**config.mk**
```make
export PLATFORM = ihp-sg13g2
export DESIGN_NAME = barrel_rotate_sequencer
export DESIGN_NICKNAME = d
export VERILOG_FILES = /design/src/rtl/barrel_rotate_sequencer_pkg.sv /design/src/rtl/barrel_rotate_sequencer_shifter.sv /design/src/rtl/barrel_rotate_sequencer.sv
export SDC_FILE = /design/constraint.sdc
export NUM_CORES = 1
export LEC_CHECK = 0
export BUFFER_PORTS_ARGS = -buffer_cell sg13g2_buf_2
export CAP_MARGIN = 40
export CORE_MARGIN = 20
export CORE_UTILIZATION = 35
export DETAILED_ROUTE_END_ITERATION = 8
export SYNTH_ARGS = -nofsm -noshare
export SYNTH_HDL_FRONTEND = slang
export SYNTH_SLANG_ARGS = --single-unit
```
**constraint.sdc**
```tcl
create_clock -name clk -period 2.6 [get_ports clk]
set_input_delay 0.52 -clock clk [delete_from_list [all_inputs] [get_ports clk]]
set_output_delay 0.52 -clock clk [all_outputs]
set_load 0.05 [all_outputs]
```
**src/rtl/barrel_rotate_sequencer_pkg.sv**
```systemverilog
// Shared types and width helpers for the nibble-serial word rotator.
package barrel_rotate_sequencer_pkg;

  typedef enum logic [1:0] {
    IDLE = 2'd0,
    RUN  = 2'd1,
    DONE = 2'd2
  } state_t;

  localparam int unsigned NIB_DEF = 4;

  function automatic int unsigned word_w(input int unsigned nib);
    return 4 * nib;
  endfunction

  function automatic int unsigned amt_w(input int unsigned nib);
    return $clog2(4 * nib);
  endfunction

endpackage

```
**src/rtl/barrel_rotate_sequencer_shifter.sv**
```systemverilog
// 4-bit window shifter: picks a 4-bit slice of a 7-bit window at offset i_sel.
module Four_Bit_Barrel_Shifter (
  input  logic [6:0] i_win,
  input  logic [1:0] i_sel,
  output logic [3:0] o_slice
);

  always_comb begin
    o_slice = i_win[i_sel +: 4];
  end

endmodule

```
**src/rtl/barrel_rotate_sequencer.sv**
```systemverilog
// Multi-cycle W-bit rotator producing one result nibble per cycle through a
// single shared 4-bit window shifter; valid/ready on both sides.
module barrel_rotate_sequencer
  import barrel_rotate_sequencer_pkg::*;
#(
  parameter  int unsigned NIB = NIB_DEF,
  localparam int unsigned W   = word_w(NIB),
  localparam int unsigned AW  = amt_w(NIB),
  localparam int unsigned KW  = $clog2(NIB)
) (
  input  logic          clk,
  input  logic          rst,
  input  logic          in_valid,
  output logic          in_ready,
  input  logic [W-1:0]  in_data,
  input  logic [AW-1:0] in_amt,
  input  logic          in_dir,
  output logic          out_valid,
  input  logic          out_ready,
  output logic [W-1:0]  out_data,
  output logic          busy
);

  state_t        r_state;
  state_t        w_next;
  logic [W-1:0]  r_op;
  logic [AW-1:0] r_amt;
  logic [W-1:0]  r_result;
  logic [KW-1:0] r_k;
  logic [AW-1:0] w_base;
  logic [6:0]    w_win;
  logic [3:0]    w_slice;
  logic          w_last;

  assign w_last = (r_k == KW'(NIB - 1));

  always_ff @(posedge clk) begin
    if (rst) begin
      r_state <= IDLE;
    end else begin
      r_state <= w_next;
    end
  end

  always_comb begin
    w_next = r_state;
    unique case (r_state)
      IDLE:    if (in_valid)  w_next = RUN;
      RUN:     if (w_last)    w_next = DONE;
      DONE:    if (out_ready) w_next = IDLE;
      default:                w_next = IDLE;
    endcase
  end

  // Outputs are forced low while reset is held, whatever state is registered.
  always_comb begin
    in_ready  = ~rst & (r_state == IDLE);
    busy      = ~rst & (r_state != IDLE);
    out_valid = ~rst & (r_state == DONE);
    out_data  = rst ? '0 : r_result;
  end

  // Left rotate by n is a right rotate by (W - n) mod W; 2^AW wrap gives the mod.
  always_ff @(posedge clk) begin
    if (rst) begin
      r_op     <= '0;
      r_amt    <= '0;
      r_result <= '0;
      r_k      <= '0;
    end else begin
      unique case (r_state)
        IDLE: begin
          if (in_valid) begin
            r_op  <= in_data;
            r_amt <= in_dir ? (AW'(0) - in_amt) : in_amt;
            r_k   <= '0;
          end
        end
        RUN: begin
          r_result[{r_k, 2'b00} +: 4] <= w_slice;
          r_k                         <= r_k + 1'b1;
        end
        default: ;
      endcase
    end
  end

  // Window starts at nibble k plus the whole-nibble part of the amount, wrapping mod W.
  always_comb begin
    w_base = {r_k, 2'b00} + {r_amt[AW-1:2], 2'b00};
    w_win  = '0;
    for (int unsigned i = 0; i < 7; i++) begin
      w_win[i] = r_op[w_base + AW'(i)];
    end
  end

  Four_Bit_Barrel_Shifter u_shifter (
    .i_win   (w_win),
    .i_sel   (r_amt[1:0]),
    .o_slice (w_slice)
  );

endmodule

```
# Word-level counts from Yosys, hierarchy flattened
# Cells that the tools add are included.
dict set report word_totals {
  register_bits 40
  latchBits 0
  mem_bits_rw 0
  romBits 0
  input_bits 25
  out_inout_bits 19
  n_memories 0
}
dict set report classes {
  n_addsub 10
  n_mul 0
  n_div 0
  magnitude_cmp 7
  eq_ne 6
  shifts 3
  n_mux 23
  bitwise 4
  reduce_logical 6
}
# op n
set op_table {}
lappend op_table {{4-bit by 5-bit < comparator with 1-bit output, second input constant} 7}
lappend op_table {{1-bit binary-select mux with 4-bit select} 7}
lappend op_table {{16-bit bitwise mux} 1}
lappend op_table {{16-bit 2-to-1 mux} 1}
lappend op_table {{4-bit by 6-bit variable shift with 16-bit output, first input constant} 1}
lappend op_table {{4-bit by 6-bit variable part select with 16-bit output} 1}
lappend op_table {{4-bit by 3-bit adder with 4-bit output, second input constant} 3}
lappend op_table {{4-bit by 2-bit adder with 4-bit output, second input constant} 2}
lappend op_table {{2-bit 2-to-1 mux} 4}
lappend op_table {{1-bit 2-to-1 mux} 7}
lappend op_table {{7-bit by 3-bit variable part select with 4-bit output} 1}
lappend op_table {{2-bit inequality test, second input constant} 3}
lappend op_table {{4-bit negator with 6-bit output} 1}
lappend op_table {{2-bit case mux with 3 select lines} 1}
lappend op_table {{4-bit by 1-bit adder with 4-bit output, second input constant} 1}
lappend op_table {{4-bit adder} 1}
lappend op_table {{2-bit equality test, second input constant} 2}
lappend op_table {{4-bit 2-to-1 mux} 1}
lappend op_table {{2-bit case mux with 2 select lines} 1}
lappend op_table {{2-bit AND reduction} 2}
lappend op_table {{2-bit nonzero test} 2}
lappend op_table {{1-bit by 4-bit subtractor with 4-bit output, first input constant} 1}
lappend op_table {{1-bit AND} 3}
lappend op_table {{3-bit AND reduction} 1}
lappend op_table {{4 further kinds} 4}

# Depth between registers and ports, before layout
# Gate-level depths: netlist of run 1.
dict set report depth {
  word_depth 7
  ltp_mapped 8
}

# Hierarchy
# Synthesis of run 1 repeated with hierarchy kept, for this count alone.
dict set report hier_totals {
  cells_unflattened 267
  area_unflattened_um2 4423.5
}
# module instances cells_per_inst area_each_um2 seq_area_each_um2
set modules_own_cells {}
lappend modules_own_cells {barrel_rotate_sequencer 1 262 4247.5 1959.6}
lappend modules_own_cells {Four_Bit_Barrel_Shifter 1 5 176.0 0.0}

# Worst setup path after synthesis of run 1
# OpenSTA, ideal clock, no wires.
dict set report synth_path {
  path_type {in2out}
  from {input rst}
  to {output in_ready}
  arrival_time_ns 1.440
  required_ns 2.080
  path_slack_ns 0.640
  stages 3
  n_path_buf 2
  cell_sequence {dlygate4sd2_1 -> buf_1 -> nor3_1}
}
dict set report synth_between {
  elab_chain_len 2
}
# item line_no
set synth_rtl {}
lappend synth_rtl {{from (decl)} barrel_rotate_sequencer.sv:12} ;# input logic rst,
lappend synth_rtl {{1-bit inverter} barrel_rotate_sequencer.sv:57} ;# in_ready = ~rst & (r_state == IDLE);
lappend synth_rtl {{1-bit AND} barrel_rotate_sequencer.sv:57}
lappend synth_rtl {{to (decl)} barrel_rotate_sequencer.sv:14} ;# output logic in_ready,
# No other way between the ends.

# Final worst setup path of run 1
dict set report layout_path {
  from {register r_k[1]}
  to {register r_result[5]}
}
dict set report layout_between {
  elab_chain_len 7
  elab_cells_between_ends 26
  cone_classes {add/sub (8); shift (3); mux (15)}
}
# item line_no
set layout_rtl {}
lappend layout_rtl {{from (decl)} barrel_rotate_sequencer.sv:29} ;# logic [KW-1:0] r_k;
lappend layout_rtl {{from (signal assigned)} barrel_rotate_sequencer.sv:81} ;# r_k <= r_k + 1'b1;
lappend layout_rtl {{4-bit adder} barrel_rotate_sequencer.sv:90} ;# w_base = {r_k, 2'b00} + {r_amt[AW-1:2], 2'b00};
lappend layout_rtl {{4-bit by 1-bit adder with 4-bit output (tied with other cells)} barrel_rotate_sequencer.sv:93} ;# w_win[i] = r_op[w_base + AW'(i)];
lappend layout_rtl {{1-bit binary-select mux with 4-bit select} barrel_rotate_sequencer.sv:93}
lappend layout_rtl {{1-bit 2-to-1 mux (not written as such)} barrel_rotate_sequencer.sv:93}
lappend layout_rtl {{7-bit by 3-bit variable part select with 4-bit output} barrel_rotate_sequencer_shifter.sv:9} ;# o_slice = i_win[i_sel +: 4];
lappend layout_rtl {{4-bit by 6-bit variable part select with 16-bit output} barrel_rotate_sequencer.sv:80} ;# r_result[{r_k, 2'b00} +: 4] <= w_slice;
lappend layout_rtl {{16-bit bitwise mux (*)} barrel_rotate_sequencer.sv:80}
lappend layout_rtl {{to (signal, indexed assignment)} barrel_rotate_sequencer.sv:80}
lappend layout_rtl {{to (decl)} barrel_rotate_sequencer.sv:28} ;# logic [W-1:0] r_result;
# Every way passes the cells marked *; elsewhere a longest branch is shown, timed or not. The select of a mux whose other input is x is not followed.
# A chain may end at the register's enable or synchronous reset.

==> results.json, run 1 <==
{
  "cp_top_family": "XOR/XNOR gates",
  "first_iter_violations": 68,
  "die_x_um": 152.7,
  "synth_top_area_cell": "dfrbpq_1",
  "grt_setup_unrepaired": "false",
  "synth_flop_cell": "dfrbpq_1",
  "crit_path_start": "r_k[1]",
  "postSynthAreaPerCell_um2": 16.05,
  "yosys.area.top_type_share": 0.4408,
  "cp_max_fo": 8,
  "nets": 397,
  "dpl.hpwl_um": 6487,
  "critical_path_class": "reg2reg",
  "antenna_found_initial": 0,
  "powerDensity_nw_per_um2": 256.1,
  "final_hold_viol_count": 0,
  "cap_viol_max_count": 0,
  "rr_startpoint": "r_k[1]",
  "r2r_end": "r_result[5]",
  "crit_arrival_ns": 1.79,
  "num_io_pins": 44,
  "cts_made_buffers": 9,
  "setup_viol": 0,
  "max_freq_mhz": 588.2,
  "post-cts-setup-buffer-count": 0,
  "post-place-ws_ns": 0.9001,
  "clk_latency_ns": 0.23,
  "p_comb_frac": 0.141,
  "internal_power_uw": 1082,
  "grtUsageTotal": 0.04850,
  "routedWlPerCell_um": 21.88,
  "tap_cells": 0,
  "r2r_slack_ns": 0.90,
  "antenna_cells": 0,
  "crit_required_ns": 2.69,
  "worstMarginPinSlew_ns": 0.4708,
  "gr-total-overflow": 0,
  "tns_ns": 0,
  "ys_seq_area_frac": 0.4408,
  "cts.clk_slew.worst_paths_ns": 0.04,
  "core-area_um2": 12310,
  "rr_worst_depth": 6,
  "ctsResizeCount": 0,
  "yosysWarnings": 1,
  "cp-end-kind": "flop",
  "start_util": 0.3610,
  "wl_um": 8096,
  "cp_num_cells": 6,
  "grt_max_degree": 9,
  "post-synth-top-count-cell": "nand2_1",
  "synthTopCellsByArea": "dfrbpq_1 (44%), mux2_1 (8.6%), nand2_1 (8.2%)",
  "cp_num_buf_inv": 0,
  "port_buffers": 43,
  "dr.pass1.iters": 4,
  "slew_headroom": 0.8123,
  "crit_chain": "xor2_1 > mux2_1 > a21oi_1 > a221oi_1 > nand3b_1 > o21ai_1",
  "cts_buffer_depth": 2,
  "routed_via_density": 5.535,
  "cts_tree": "done",
  "drv_slew": 0,
  "status": "completed",
  "grt_pass1_wl_um": 12690,
  "setup_slack_ns": 0.8998,
  "die_area_um2": 23320,
  "syn_to_final_growth_pct": 17.39,
  "rows": 29,
  "drc": 0,
  "die_h_um": 152.7,
  "power.switching_uw": 253.4,
  "hold_path_class": "reg2reg",
  "synth-seq-cells": 40,
  "synth_area_um2": 4445,
  "final_util": 0.4238,
  "period_needed_ns": 1.700,
  "cpMaxStageDelayCell": "xor2_1",
  "start_kind": "flop",
  "switching_share": 0.1897,
  "cpPeakStageDelay_ns": 0.45,
  "vias": 2048,
  "cp-endpoint": "r_result[5]",
  "yosys-top-cells-count": "nand2_1 (50), dfrbpq_1 (40), nor2b_1 (26), nor2_1 (25), a21oi_1 (23)",
  "gp_congestion": 0.4886,
  "layout-drive-gt1-share": 0.1541,
  "total_leakage_power_uw": 0.4615,
  "clock_sinks": 40,
  "fin_crit_sh": 0.6539,
  "drv_fanout": 0,
  "cts_htree_levels": 3,
  "peakVddDrop_mv": 3.372,
  "seqPwrFrac": 0.660,
  "holdBufCountCts": 0,
  "antenna_left": 0,
  "grt_pass1_vias": 2116,
  "p_clk_frac": 0.198,
  "yosys.cell_types.count": 29,
  "clock-skew-final_ns": 0.004062,
  "syn_inst": 277,
  "clock-root-buffer": "buf_4"
}
[routing by layer]
| layer | track usage | vias to the layer above | wire length, µm |
|---|---|---|---|
| Metal2 | 0.1280 | 886 | 4635 |
| Metal4 | 0 | 2 | 145 |
| Metal5 | 0 | - | 15 |
| Metal1 | - | 1119 | - |
| Metal3 | 0.07281 | 41 | 3300 |
[worst min-delay path by stage]
stage / end / from / slack [ns] / cells past startpoint
CTS: r_op[11] / r_op[11] / 0.32 / 2
global placement: r_op[11] / r_op[11] / 0.30 / 2
global route: r_op[11] / r_op[11] / 0.33 / 2
detailed placement: r_op[11] / r_op[11] / 0.31 / 2
floorplan: r_op[15] / r_op[15] / 0.28 / 2
finish: r_op[11] / r_op[11] / 0.32 / 2
[tightest hold or removal path: stages (launching register included)]
cell and delay [ns]:
dfrbpq_1 0.19, nand2_1 0.04, a21oi_1 0.05
[power by group through the flow]
stage                     clock network, µW  registers, µW  logic (µW)
after CTS                               273            882         189
after global placement                    0            892         186
after detailed placement                  0            892         188
after floorplan                           0            884         149
final                                   265            882         189
after global routing                    296            884         206
[layout by cell type (no fill, tap or decap), drive strengths merged]
master,synthesis,routed
nand2,50,50
nand3b,3,3
a22oi,5,5
a221oi,2,2
and3,1,1
xnor2,5,5
dfrbpq,40,40
a21oi,24,24
and2,8,8
nor3,7,7
buf,15,70
nand3,4,4
nand2b,1,1
xor2,2,2
or2,2,2
nor2b,26,26
a21o,3,3
tiehi,1,40
nor2,25,25
o21ai,14,14
mux2,23,23
inv,9,9
mux4,6,6
[cell families (layout without fill, tap and decap cells)]
| family | after synthesis | count (layout) | share of synthesized area |
|---|---|---|---|
| XOR/XNOR | 7 | 7 | 0.02286 |
| AND/OR/NAND/NOR | 127 | 127 | 0.2351 |
| other | 1 | 40 | 0.001633 |
| flip-flops | 40 | 40 | 0.4408 |
| buffers and inverters | 25 | 79 | 0.04735 |
| AO/OA/AOI/OAI | 48 | 48 | 0.1061 |
| multiplexers | 29 | 29 | 0.1461 |
[registers in the layout, summed over array words and instances (netlist names)]
signal and flops:
r_amt 4, r_k 2, r_op 16, r_result 16, r_state 2
[cell type report]
type                    instances  area (µm²)
repair buffers                 61       520.7
tie cells                      40       290.3
fillers                       781        7094
inverters                       9       48.99
flip-flops and latches         40        1960
multi-input cells             211        2268
clock buffers                   9       130.6
[per-stage QoR]
stage               std cells  area [µm²]  total power, µW  hold WS (ns)
floorplan                 316        4728             1034        0.2773
global placement          361        5088             1078        0.2977
detailed placement        361        5088             1080        0.3065
CTS                       370        5218             1344        0.3181
global route              370        5218             1386        0.3345
finish                    370        5218             1336        0.3178
No activity file was read; power rests on OpenSTA's default activity.
==> run 2, diff against run 1 <==
==> constraint.sdc (replaced) <==
create_clock -name clk -period 1.5 [get_ports clk]
set_input_delay 0.3 -clock clk [delete_from_list [all_inputs] [get_ports clk]]
set_output_delay 0.3 -clock clk [all_outputs]
set_load 0.05 [all_outputs]
==> results.json, run 2 (synthesis gave the netlist of run 1 again) <==
{
  "hold_path_class": "in2reg",
  "tns_ns": 0,
  "core-area_um2": 12310,
  "cp_top_family": "compound AO/OA/AOI/OAI gates",
  "cp-endpoint": "r_result[2]",
  "rr_startpoint": "r_k[1]",
  "syn_to_final_growth_pct": 19.27,
  "cts_htree_levels": 3,
  "grt_setup_unrepaired": "false",
  "rr_worst_depth": 7,
  "multi_input_area_um2": 2268,
  "crit_chain": "xnor2_1 > buf_4 > mux2_1 > a21o_1 > mux2_1 > a22oi_1 > a21oi_1",
  "crit_arrival_ns": 1.50,
  "start_kind": "flop",
  "top_regs": "r_op: 16 flops, r_result: 16 flops, r_amt: 4 flops",
  "status": "completed",
  "worstMarginPinSlew_ns": 0.3019,
  "clock_sinks": 40,
  "cts.clk_slew.worst_paths_ns": 0.04,
  "layout_commonest_cell": "nand2_1",
  "cpMostUsedCell": "mux2_1",
  "fin_crit_sh": 0.9410,
  "clock-root-buffer": "buf_4",
  "drv_slew": 0,
  "crit_path_start": "r_k[1]",
  "layout-drive-gt1-share": 0.1751,
  "period_needed_ns": 1.412,
  "regArea_um2": 1960,
  "ctsResizeCount": 0,
  "final_hold_viol_count": 0,
  "die_x_um": 152.7,
  "cpMaxStageDelayCell": "dfrbpq_1",
  "holdBufCountCts": 0,
  "final_util": 0.4306,
  "vias": 2035,
  "antenna_cells": 0,
  "cts_buffer_depth": 2,
  "peakVddDrop_mv": 3.368,
  "gp_congestion": 0.4888,
  "critical_path_class": "reg2reg",
  "dpl.hpwl_um": 6493,
  "slew_headroom": 0.8796,
  "layout_common_cells": "nand2_1 (50), buf_2 (49), dfrbpq_1 (40), tiehi (40), nor2b_1 (26)",
  "antenna_found_initial": 0,
  "grtUsageTotal": 0.04833,
  "routed_via_density": 5.398,
  "dr.pass1.iters": 4,
  "setup_viol": 0,
  "drc": 0,
  "grt_pass1_vias": 2048,
  "p_total_uw": 2327,
  "cap_viol_max_count": 0,
  "r2r_end": "r_result[2]",
  "cp_max_fo": 8,
  "routedWlPerCell_um": 21.70,
  "die_area_um2": 23320,
  "nets": 404,
  "powerDensity_nw_per_um2": 438.9,
  "tap_cells": 0,
  "crit_required_ns": 1.59,
  "cp-end-kind": "flop",
  "start_util": 0.3610,
  "clock-skew-final_ns": 0.002986,
  "port_buffers": 43,
  "die_h_um": 152.7,
  "wl_um": 8181,
  "r2r_slack_ns": 0.09,
  "cts_tree": "done",
  "cpPeakStageDelay_ns": 0.22,
  "cp_num_cells": 7,
  "max_freq_mhz": 708.4,
  "grt_pass1_wl_um": 12840,
  "cp_num_buf_inv": 1,
  "clk_latency_ns": 0.23,
  "antenna_left": 0,
  "rows": 29,
  "gr-total-overflow": 0,
  "total_leakage_power_uw": 0.4550,
  "cts_made_buffers": 9,
  "grt_max_degree": 9,
  "num_io_pins": 44,
  "first_iter_violations": 50,
  "nFillCells": 790,
  "drv_fanout": 0,
  "post-cts-setup-buffer-count": 0
}
## run 2: changes by cell type in the layout (fill, tap and decap cells not counted)
cell and change:
buf_2 +6, buf_4 +3, buf_1 -2
## run 2: stage by stage
step | setup WS [ns] | instance area, µm² | instances | hold WS, ns
after CTS | 0.04460 | 5264 | 374 | 0.2331
after floorplan | -0.01985 | 4728 | 316 | 0.2773
final | 0.08845 | 5302 | 377 | 0.2424
after detailed placement | 0.05682 | 5133 | 365 | 0.2961
after global routing | 0.03374 | 5302 | 377 | 0.2222
after global placement | 0.08266 | 5133 | 365 | 0.2955
## run 2: cell type report
type,count,share of cell area
clock buffers,9,0.02464
inverters,9,0.009240
multi-input cells,211,0.4278
flip-flops and latches,40,0.3696
tie cells,40,0.05476
repair buffers,68,0.1140
## run 2: worst min path at each step
stage                     start       end  slack, ns  cells after the start
global placement       r_op[15]  r_op[15]       0.30                      2
detailed placement     r_op[15]  r_op[15]       0.30                      2
finish               in_data[0]   r_op[0]       0.24                      3
global route        in_data[13]  r_op[13]       0.22                      3
floorplan              r_op[15]  r_op[15]       0.28                      2
CTS                  in_data[7]   r_op[7]       0.23                      3
## run 2: routing by layer
layer | up-vias | global-route usage | routed length (µm)
Metal1 | 1133 | - | -
Metal2 | 867 | 0.1280 | 4686
Metal3 | 35 | 0.07221 | 3309
Metal4 | 0 | 0 | 185
Metal5 | - | 0 | 0
## run 2: power breakdown
part	switching, µW	internal [µW]
combinational	175	167
sequential	27.7	1500
clock	237	220
## run 2: worst min-delay path, cell delays in order
cell	delay (ns)
buf_2	0.06
nand2_1	0.03
a21oi_1	0.05
